<file path="src/rtl/imrl_step_sequencer.sv">
// Thermometer stimulus sequencer for circuit2: drives IMRL 0000..1111, samples E per step.
// Define IMRL_SEQ_LOOP_EN to re-run the sequence continuously until abort or reset.
module imrl_step_sequencer #(
  parameter int STEP_CYCLES = 20
) (
  input  logic       clk,
  input  logic       rst,
  input  logic       start,
  input  logic       abort,
  input  logic       e_in,
  output logic       i_out,
  output logic       m_out,
  output logic       r_out,
  output logic       l_out,
  output logic [2:0] step,
  output logic       busy,
  output logic       done,
  output logic [4:0] result,
  output logic       result_valid
);

  typedef enum logic [1:0] {
    S_IDLE,
    S_DRIVE,
    S_DONE
  } state_t;

  localparam logic [7:0] LP_LAST = 8'(STEP_CYCLES - 1);
  localparam logic [2:0] LP_STEP_MAX = 3'd4;

  state_t     r_state;
  logic [7:0] r_cnt;
  logic [2:0] r_step;
  logic [3:0] r_pat;
  logic       r_busy;
  logic       r_done;
  logic [4:0] r_result;
  logic       r_valid;
  logic [2:0] w_step_nxt;

  // {I,M,R,L} thermometer code for step k
  function automatic logic [3:0] therm(input logic [2:0] k);
    therm = {k >= 3'd4, k >= 3'd3, k >= 3'd2, k >= 3'd1};
  endfunction

  assign w_step_nxt = r_step + 3'd1;

  always_ff @(posedge clk or posedge rst) begin
    if (rst) begin
      r_state  <= S_IDLE;
      r_cnt    <= '0;
      r_step   <= '0;
      r_pat    <= '0;
      r_busy   <= 1'b0;
      r_done   <= 1'b0;
      r_result <= '0;
      r_valid  <= 1'b0;
    end else begin
      r_done <= 1'b0;
      unique case (r_state)
        S_IDLE: begin
          if (start) begin
            r_state  <= S_DRIVE;
            r_step   <= '0;
            r_cnt    <= '0;
            r_pat    <= '0;
            r_busy   <= 1'b1;
            r_result <= '0;
            r_valid  <= 1'b0;
          end
        end
        S_DRIVE: begin
          // abort beats the final sample: nothing is captured
          if (abort) begin
            r_state <= S_IDLE;
            r_step  <= '0;
            r_cnt   <= '0;
            r_pat   <= '0;
            r_busy  <= 1'b0;
          end else if (r_cnt == LP_LAST) begin
            r_result[r_step] <= e_in;
            r_cnt            <= '0;
            if (r_step == LP_STEP_MAX) begin
              r_state <= S_DONE;
              r_done  <= 1'b1;
              r_valid <= 1'b1;
            end else begin
              r_step <= w_step_nxt;
              r_pat  <= therm(w_step_nxt);
            end
          end else begin
            r_cnt <= r_cnt + 8'd1;
          end
        end
        S_DONE: begin
`ifdef IMRL_SEQ_LOOP_EN
          r_state <= S_DRIVE;
          r_step  <= '0;
          r_cnt   <= '0;
          r_pat   <= '0;
`else
          r_state <= S_IDLE;
          r_step  <= '0;
          r_cnt   <= '0;
          r_pat   <= '0;
          r_busy  <= 1'b0;
`endif
        end
        default: begin
          r_state <= S_IDLE;
          r_step  <= '0;
          r_cnt   <= '0;
          r_pat   <= '0;
          r_busy  <= 1'b0;
        end
      endcase
    end
  end

  assign i_out        = r_pat[3];
  assign m_out        = r_pat[2];
  assign r_out        = r_pat[1];
  assign l_out        = r_pat[0];
  assign step         = r_step;
  assign busy         = r_busy;
  assign done         = r_done;
  assign result       = r_result;
  assign result_valid = r_valid;

endmodule

</file>
<file path="config.mk">
export PLATFORM = asap7
export DESIGN_NAME = imrl_step_sequencer
export DESIGN_NICKNAME = d
export VERILOG_FILES = /design/src/rtl/imrl_step_sequencer.sv
export SDC_FILE = /design/constraint.sdc
export NUM_CORES = 1
export LEC_CHECK = 0
export ABC_AREA = 1
export BUFFER_PORTS_ARGS = -buffer_cell BUFx4_ASAP7_75t_R
export CAP_MARGIN = 20
export CORE_ASPECT_RATIO = 0.6
export CORE_UTILIZATION = 55
export CORNER = TC
export CTS_BUF_LIST = BUFx4_ASAP7_75t_R BUFx8_ASAP7_75t_R
export DETAILED_ROUTE_END_ITERATION = 12
export PLACE_DENSITY_LB_ADDON = 0.08
export SETUP_SLACK_MARGIN = 5.0
export SYNTH_ARGS = -nofsm -noshare
export SYNTH_HDL_FRONTEND = slang
export SYNTH_SLANG_ARGS = --single-unit
</file>
<file path="constraint.sdc">
# times in ps, capacitances in fF
create_clock -name clk -period 800 [get_ports clk]
set_clock_uncertainty 15 [all_clocks]
set_input_delay 160 -clock clk [delete_from_list [all_inputs] [get_ports clk]]
set_output_delay 160 -clock clk [all_outputs]
set_load 1 [all_outputs]
</file>
==> results of run 1 <==
## cells in the final DEF, fill, tap and decap left out, drive strengths merged
cell / Yosys / routed
AND2: 7 / 7
OAI21: 15 / 15
NOR2: 26 / 26
OR3: 3 / 3
TIEHI: 1 / 24
AO21: 6 / 6
INV: 39 / 39
BUF: 3 / 23
AOI21: 4 / 4
NAND3: 10 / 10
DFFASRHQN: 24 / 24
AND3: 6 / 6
OA21: 1 / 1
XOR2: 1 / 1
AO31: 1 / 1
NAND2: 30 / 30
## per-stage QoR
| stage | cells | worst slack [ps] |
|---|---|---|
| 6_report | 256 | 401 |
| 5_1_grt | 256 | 392 |
| 4_1_cts | 256 | 400 |
| 3_5_place_dp | 252 | 392 |
| 3_3_place_gp | 252 | 399 |
| 2_1_floorplan | 200 | 448 |
## cell families after synthesis
logic type             synth area share, %
AO/OA/AOI/OAI                         13.7
XOR/XNOR                             0.713
buffers and inverters                 9.01
flip-flops                            40.5
other                                0.195
AND/OR/NAND/NOR                       35.9
## where the power goes
group          leakage, nW  switching, mW  internal, mW
registers             3.55        0.00679        0.0342
clock network        0.597         0.0104        0.0110
logic                 14.7         0.0437        0.0260
total                 18.8         0.0609        0.0711
## metal layers
| layer | routed length [µm] | vias to the layer above |
|---|---|---|
| M3 | 149 | 87 |
| M4 | 35 | 13 |
| M6 | 0 | 0 |
| M1 | - | 596 |
| M5 | 11 | 0 |
| M7 | 0 | - |
| M2 | 166 | 762 |
## worst max path at each step
stage               slack, ps       end    start
global placement          399  r_pat[0]    abort
finish                    401   step[2]  step[2]
detailed placement        392  r_pat[0]    abort
CTS                       400   step[2]  step[2]
floorplan                 448   step[0]    abort
global route              392     i_out  step[2]
## worst register-to-register path, stage by stage (launching register included)
cell and delay [ps]:
DFFASRHQNx1 77, INVx2 16, AND3x1 49, OAI21x1 39
NAND2x2 39, NOR2x2 26, OAI21x1 15
## flip-flops by register name (all words and copies together), names as in the netlist
signal / count
step: 3
r_state: 2
r_cnt: 8
result_valid: 1
r_pat: 3
busy: 1
result: 5
done: 1
## area by class of cell
class	count	area [µm²]	share of cell area [%]
Inverter	39	1.74	6.51
Timing Repair Buffer	19	1.94	7.27
Tie cell	24	1.05	3.94
Clock buffer	4	0.481	1.80
Sequential cell	24	9.10	34.1
Tap cell	36	1.05	3.94
Multi-Input combinational cell	110	11.3	42.4
==> summary.md, run 1 <==
| Metric | Value |
|---|---|
| Status | complete, no violations |
| Crit path max-delay cell type | DFFASRHQNx1 |
| Synth Register Bits | 24 |
| Setup crit end kind | primary output |
| Vias in the first global route | 1315 |
| Most frequent cell after synthesis | INVx1 |
| Crit path depth | 2 |
| Max Freq | 2500 MHz |
| RSZ-0062 raised after global routing | no |
| Cell Area, Synth | 22.5 µm² |
| Final net count | 226 |
| Wire length of the first global-routing pass | 613 µm |
| Synth cell types | 20 |
| Die area | 71.3 µm² |
| Placement Rows | 18 |
| Pre-antenna DRT Iters | 3 |
| Root buffer cell | BUFx4 |
| Routability Congestion | 0.570 |
| WHS Endpoint | r_pat[2] |
| Die Span Y | 6.95 µm |
| Synth Area per Inst | 0.127 µm² |
| Global-route M3 utilization | 10.8% |
| Post-layout util | 66.8% |
| Cells after Synth | 177 |
| Worst r2r path cells | 6 |
| Routing usage on M2 | 18.8% |
| Area leader, netlist | DFFASRHQNx1 |
| Htree depth | 1 |
| Max-Cap Viols | 0 |
| HP Start | r_pat[2] |
| CTS Hold Bufs | 0 |
| Chip Width | 10.3 µm |
| GRT M4 Usage | 2.53% |
| CTS sink count | 24 |
| Vias | 1458 |
| Final Hold Vio Count | 0 |
| Final Max Slew Viols | 0 |
| Layout cell share with drive strength beyond 1 | 17.3% |
| Critical Path AT | 224 ps |
| Leakage power | 18.8 nW |
| Final Power | 132 µW |
| CTS resizes | 0 |
| DP HPWL | 301 µm |
| Prevailing post-synth register cell | DFFASRHQNx1 |
| Final setup vio count | 0 |
| Setup Total Neg Slack | 0 ps |
| Area growth, synth to finish | 18.6% |
| Post-layout instance area | 26.7 µm² |
| Crit-path cells | INVx1 > BUFx4 |
| Reg2Reg Setup Slack | 506 ps |
| WL final | 362 µm |
| Num CTS Buffers | 3 |
| Clk slew on worst S/H paths | 26 ps |
| Wirelength per Cell | 1.41 µm |
| Buffers & Inverters on Critical Path | 2 |
| GRT Resource Usage Total | 6.77% |
| Post-route DRC | 0 |
| Fillcell total | 208 |
| Via/cell ratio | 5.70 |
| Ys Warns | 1 |
| Post-DP Area | 26.2 µm² |
| Max Fanout on Critical Path | 8 |
| IO Count | 20 |
| Core area | 39.9 µm² |
| Relative slew slack | 38.3% |
| GRT Residual Overflow | 0 |
| Port bufs | 19 |
| Antenna fix cells | 0 |
| Clock latency at the later pin of the worst-skew pair | 54 ps |
| CTS tree | done |
| Slew @ Worst Pin | 197 ps |
| Most area-consuming cells after synthesis | DFFASRHQNx1, NAND2x1, NOR2x1 |
| Clk buf depth | 2 |
| Seq/Total Area, Yosys | 40.5% |
| Yosys top cell area share | 40.5% |
| Async SR Flop Fraction | 100% |
| Crit path time final | 399 ps |
| PwrDens | 4950 nW/µm² |
| RR Endpoint | step[0] |
| Post-synth top cells | INVx1, NAND2x1, DFFASRHQNx1, NOR2x1, OAI21x1 |
| Antenna viol nets, final | 0 |
| Hold slack | 41.2 ps |
| Largest vdd supply drop | 0.00138 V |
| CP Class | reg2out |
| CP top delay family | buffers and inverters |
| Fin crit share | 49.9% |
| 1st-iter DRT viols | 33 |
| # Post-CTS Setup Buffers | 0 |
| Worst Hold Class | reg2reg |
| Most Used Layer, Global Route | M2 |
| Critical Path Max Stage Delay | 80 ps |
| Largest net degree at the start of global routing | 25 |
| Initial Util | 56.4% |
| Crit start category | register |
| Worst r2r src | r_state[0] |
| Hold Crit Depth | 1 |
| Req. time, crit path | 625 ps |
No activity file was read; power rests on OpenSTA's default activity.
==> inputs of run 2 (changes only) <==
==> constraint.sdc (replaced) <==
# times in ps, capacitances in fF
create_clock -name clk -period 370 [get_ports clk]
set_clock_uncertainty 15 [all_clocks]
set_input_delay 74 -clock clk [delete_from_list [all_inputs] [get_ports clk]]
set_output_delay 74 -clock clk [all_outputs]
set_load 1 [all_outputs]
==> summary.md, run 2 (synthesis results as in run 1) <==
| Metric | Value |
|---|---|
| Status | complete, no violations |
| PwrDens | 10500 nW/µm² (+110%) |
| CTS sink count | 24 (unchanged) |
| Max Freq | 3190 MHz |
| Vias | 1491 (+2.3%) |
| GRT Residual Overflow | 0 (unchanged) |
| GRT Resource Usage Total | 7.09% (+0.32 points) |
| Largest register FFs | 8 (unchanged) |
| Root buffer cell | BUFx4 |
| Reg2Reg Setup Slack | 72 ps (-434 ps) |
| Largest net degree at the start of global routing | 25 (unchanged) |
| Max-Cap Viols | 0 (unchanged) |
| Placed insts | 252 (unchanged) |
| Crit path time final | 313 ps |
| Clk slew on worst S/H paths | 25 ps (about the same) |
| Largest vdd supply drop | 0.00270 V (+96%) |
| Core area | 39.9 µm² (unchanged) |
| WL final | 382 µm (+5.5%) |
| Relative slew slack | 36.5% (-1.8 points) |
| Antenna viol nets, final | 0 (unchanged) |
| Critical Path AT | 224 ps (about the same) |
| Worst Hold Class | reg2reg |
| Commonest cells after routing, fill and taps aside | INVx1, NAND2x1, NOR2x1, DFFASRHQNx1, TIEHIx1 |
| Layout cell share with drive strength beyond 1 | 16.9% (-0.38 points) |
| Placement Rows | 18 (unchanged) |
| Pre-antenna DRT Iters | 3 (unchanged) |
| Post-layout util | 66.4% (-0.44 points) |
| Pre-CTS setup slack | 48.7 ps (-343 ps) |
| Post-route DRC | 0 (unchanged) |
| Setup crit end kind | primary output |
| CTS tree | done |
| Via/cell ratio | 5.85 (+2.7%) |
| Most common cell after layout, fill and taps aside | INVx1 |
| Setup Total Neg Slack | 0 ps (unchanged) |
| Final net count | 226 (unchanged) |
| Die Span Y | 6.95 µm (unchanged) |
| Post-DP Area | 26.2 µm² (unchanged) |
| Wire length of the first global-routing pass | 637 µm (+3.9%) |
| Die area | 71.3 µm² (unchanged) |
| Final std cells w/o fill | 255 (-0.39%) |
| CTS resizes | 0 (unchanged) |
| Port bufs | 19 (unchanged) |
| Req. time, crit path | 281 ps (-344 ps) |
| Clock latency at the later pin of the worst-skew pair | 54 ps (about the same) |
| Final setup vio count | 0 (unchanged) |
| Final Max Slew Viols | 0 (unchanged) |
| Max Fanout on Critical Path | 8 (unchanged) |
| Initial Util | 56.4% (unchanged) |
| Leakage power | 18.6 nW (-1.3%) |
| CTS Hold Bufs | 0 (unchanged) |
| Wirelength per Cell | 1.50 µm (+5.9%) |
| Worst r2r path cells | 6 (unchanged) |
| Most flop-heavy register | r_cnt |
| Num CTS Buffers | 3 (unchanged) |
| Fin crit share | 84.6% |
| Hold slack | 41.1 ps (-0.0758 ps) |
| Final Hold Vio Count | 0 (unchanged) |
| # Post-CTS Setup Buffers | 0 (unchanged) |
| 1st-iter DRT viols | 35 (+6.1%) |
| Antenna fix cells | 0 (unchanged) |
| RSZ-0062 raised after global routing | no |
| DP HPWL | 309 µm (+2.7%) |
| Crit start category | register |
| Post-layout instance area | 26.5 µm² (-0.66%) |
| Clk buf depth | 2 (unchanged) |
| CP Class | reg2out |
| Hold Crit Depth | 1 (unchanged) |
| Chip Width | 10.3 µm (unchanged) |
| Slew @ Worst Pin | 203 ps (+5.78 ps) |
| Area growth, synth to finish | 17.8% |
| Vias in the first global route | 1396 (+6.2%) |
| Final Power | 278 µW (+110%) |
| Htree depth | 1 (unchanged) |
| IO Count | 20 (unchanged) |
| Routability Congestion | 0.570 (unchanged) |
| Final setup margin | 56.9 ps (-344 ps) |
## run 2: layout make-up
type                            count  area, µm²
Tap cell                           36       1.05
Multi-Input combinational cell    110       11.3
Timing Repair Buffer               19       1.94
Inverter                           39       1.74
Clock buffer                        3      0.306
Sequential cell                    24       9.10
Fill cell                         215       13.4
Tie cell                           24       1.05
## run 2: power breakdown
part	switching [mW]	internal, mW	leakage (nW)
clock network	0.0224	0.0149	0.358
registers	0.0151	0.0739	3.55
logic	0.0956	0.0561	14.7
total	0.133	0.145	18.6
## run 2: critical path, cell delays in order (launching register included)
cell	delay (ps)
DFFASRHQNx1	80
INVx1	49
BUFx4	42
## run 2: per-layer routing
metal	vias up	track usage [%]	wire [µm]
M3	61	12.0	166
M6	0	0	0
M1	595	-	-
M5	0	1.80	9
M2	822	19.1	179
M7	-	0	0
M4	13	2.30	26
## run 2: final timing paths
kind,endpoint,start
max reg2reg,step[0],r_state[0]
max in group asynchronous,r_state[1],rst
min reg2reg,r_pat[2],r_pat[2]
max,step[2],step[2]
min in group asynchronous,r_cnt[2],rst
min,r_pat[2],r_pat[2]
==> inputs of run 3 (changes only) <==
==> constraint.sdc (replaced) <==
# times in ps, capacitances in fF
create_clock -name clk -period 310 [get_ports clk]
set_clock_uncertainty 15 [all_clocks]
set_input_delay 62 -clock clk [delete_from_list [all_inputs] [get_ports clk]]
set_output_delay 62 -clock clk [all_outputs]
set_load 1 [all_outputs]
==> summary.md, run 3 (synthesis results as in run 1) <==
| Metric | Value |
|---|---|
| Area growth, synth to finish | 20.6% |
| Leakage power | 19.6 nW (+5.4%) |
| Post-DP Area | 26.6 µm² (+1.7%) |
| Commonest cells after routing, fill and taps aside | INVx1, NAND2x1, NOR2x1, DFFASRHQNx1, TIEHIx1 |
| Relative slew slack | 35.7% (-0.83 points) |
| IO Count | 20 (unchanged) |
| CTS tree | done |
| Fin crit share | 91.3% |
| M2 wire length | 169 µm (-5.6%) |
| Slew @ Worst Pin | 206 ps (+2.65 ps) |
| M4 WL | 46 µm (+77%) |
| Largest net degree at the start of global routing | 25 (unchanged) |
| Post-route DRC | 0 (unchanged) |
| Max Fanout on Critical Path | 5 (-3) |
| DP HPWL | 316 µm (+2.4%) |
| Final Max Slew Viols | 0 (unchanged) |
| CTS sink count | 24 (unchanged) |
| Largest vdd supply drop | 0.00339 V (+25%) |
| Placed insts | 257 (+2.0%) |
| Chip Width | 10.3 µm (unchanged) |
| Final Power | 350 µW (+26%) |
| Antenna fix cells | 0 (unchanged) |
| Final std cells w/o fill | 261 (+2.4%) |
| Routability Congestion | 0.561 (-1.6%) |
| Die Span Y | 6.95 µm (unchanged) |
| Vias | 1531 (+2.7%) |
| Critical Path AT | 206 ps (-18 ps) |
| Placement Rows | 18 (unchanged) |
| Num CTS Buffers | 3 (unchanged) |
| Htree depth | 1 (unchanged) |
| Post-layout util | 68.0% (+1.6 points) |
| Vias in the first global route | 1374 (-1.6%) |
| Req. time, crit path | 233 ps (-48 ps) |
| RSZ-0062 raised after global routing | no |
| Clock latency at the later pin of the worst-skew pair | 54 ps (about the same) |
| Setup Total Neg Slack | 0 ps (unchanged) |
| GRT Resource Usage Total | 7.08% (-0.012 points) |
| Layout cell share with drive strength beyond 1 | 19.6% (+2.7 points) |
| Final setup margin | 27.0 ps (-29.9 ps) |
| Crit path time final | 283 ps |
| Max-Cap Viols | 0 (unchanged) |
| Final Hold Vio Count | 0 (unchanged) |
| Most common cell after layout, fill and taps aside | INVx1 |
| CP Class | reg2out |
| Pre-antenna DRT Iters | 4 (+1) |
| Max Freq | 3530 MHz |
| Root buffer cell | BUFx4 |
| M3 wire len | 158 µm (-4.8%) |
| Port bufs | 19 (unchanged) |
| Clk buf depth | 2 (unchanged) |
| Initial Util | 56.4% (unchanged) |
| GRT Residual Overflow | 0 (unchanged) |
| Wire length of the first global-routing pass | 633 µm (-0.63%) |
| CTS Hold Bufs | 0 (unchanged) |
| Die area | 71.3 µm² (unchanged) |
| Clk slew on worst S/H paths | 26 ps (about the same) |
| Final net count | 231 (+2.2%) |
| Pre-CTS setup slack | 25.1 ps (-23.6 ps) |
| Setup crit end kind | primary output |
| Hold slack | 33.2 ps (-7.89 ps) |
| Wirelength per Cell | 1.48 µm (-1.5%) |
| 1st-iter DRT viols | 32 (-8.6%) |
| Crit start category | register |
| Post-layout instance area | 27.1 µm² (+2.4%) |
| Worst Hold Class | in2reg |
| Antenna viol nets, final | 0 (unchanged) |
| WL final | 385 µm (+0.79%) |
| Via/cell ratio | 5.87 (+0.32%) |
| Most flop-heavy register | r_cnt |
| Largest register FFs | 8 (unchanged) |
| PwrDens | 12900 nW/µm² (+23%) |
| Core area | 39.9 µm² (unchanged) |
| Final setup vio count | 0 (unchanged) |
| Status | complete, no violations |
run 3: cell types whose count changed in the layout (fill, tap and decap cells not counted):
| cell | previous run | this run |
|---|---|---|
| INVx1 | 37 | 36 |
| BUFx8 | 0 | 1 |
| BUFx3 | 0 | 5 |
| INVx2 | 2 | 3 |
run 3: per-layer routing:
layer	global-route usage, %	up-vias	part of all wire [%]
M6	0	0	0
M5	1.92	0	2.9
M3	11.6	82	41
M7	0	-	0
M4	3.06	13	12
M2	18.8	830	44
M1	-	606	-
run 3: report_power, final:
part / internal, mW / total, mW / leakage [nW] / switching (mW)
combinational: 0.0737 / 0.191 / 15.4 / 0.118
clock: 0.0284 / 0.0558 / 0.597 / 0.0274
sequential: 0.0881 / 0.103 / 3.55 / 0.0151
total: 0.190 / 0.350 / 19.6 / 0.160
run 3: worst max-delay path, stage by stage, from the launching register on:
cell	delay (ps)
DFFASRHQNx1	67
BUFx3	28
INVx1	24
BUFx4	34
run 3: worst paths after layout:
path | from | endpoint | slack (ps) | cells after the start
max | step[0] | step[0] | 27 | 3
min | start | result_valid | 33 | 4
max reg2reg | r_state[0] | step[2] | 33 | 7
min reg2reg | r_pat[2] | r_pat[2] | 42 | 1
max in group asynchronous | rst | busy | 198 | 2
min in group asynchronous | rst | r_cnt[5] | 48 | 2
run 3: cell type report:
class	count	area (µm²)
tie cells	24	1.05
fillers	215	12.8
repair buffers	24	2.38
clock buffers	4	0.481
flip-flops and latches	24	9.10
well taps	36	1.05
inverters	39	1.75
multi-input cells	110	11.3
run 3: repair_timing:
action,4_1_cts,5_1_grt
setup buffers,0,0
hold endpoints to repair,0,0
setup endpoints to repair,0,2
resized for setup,0,1
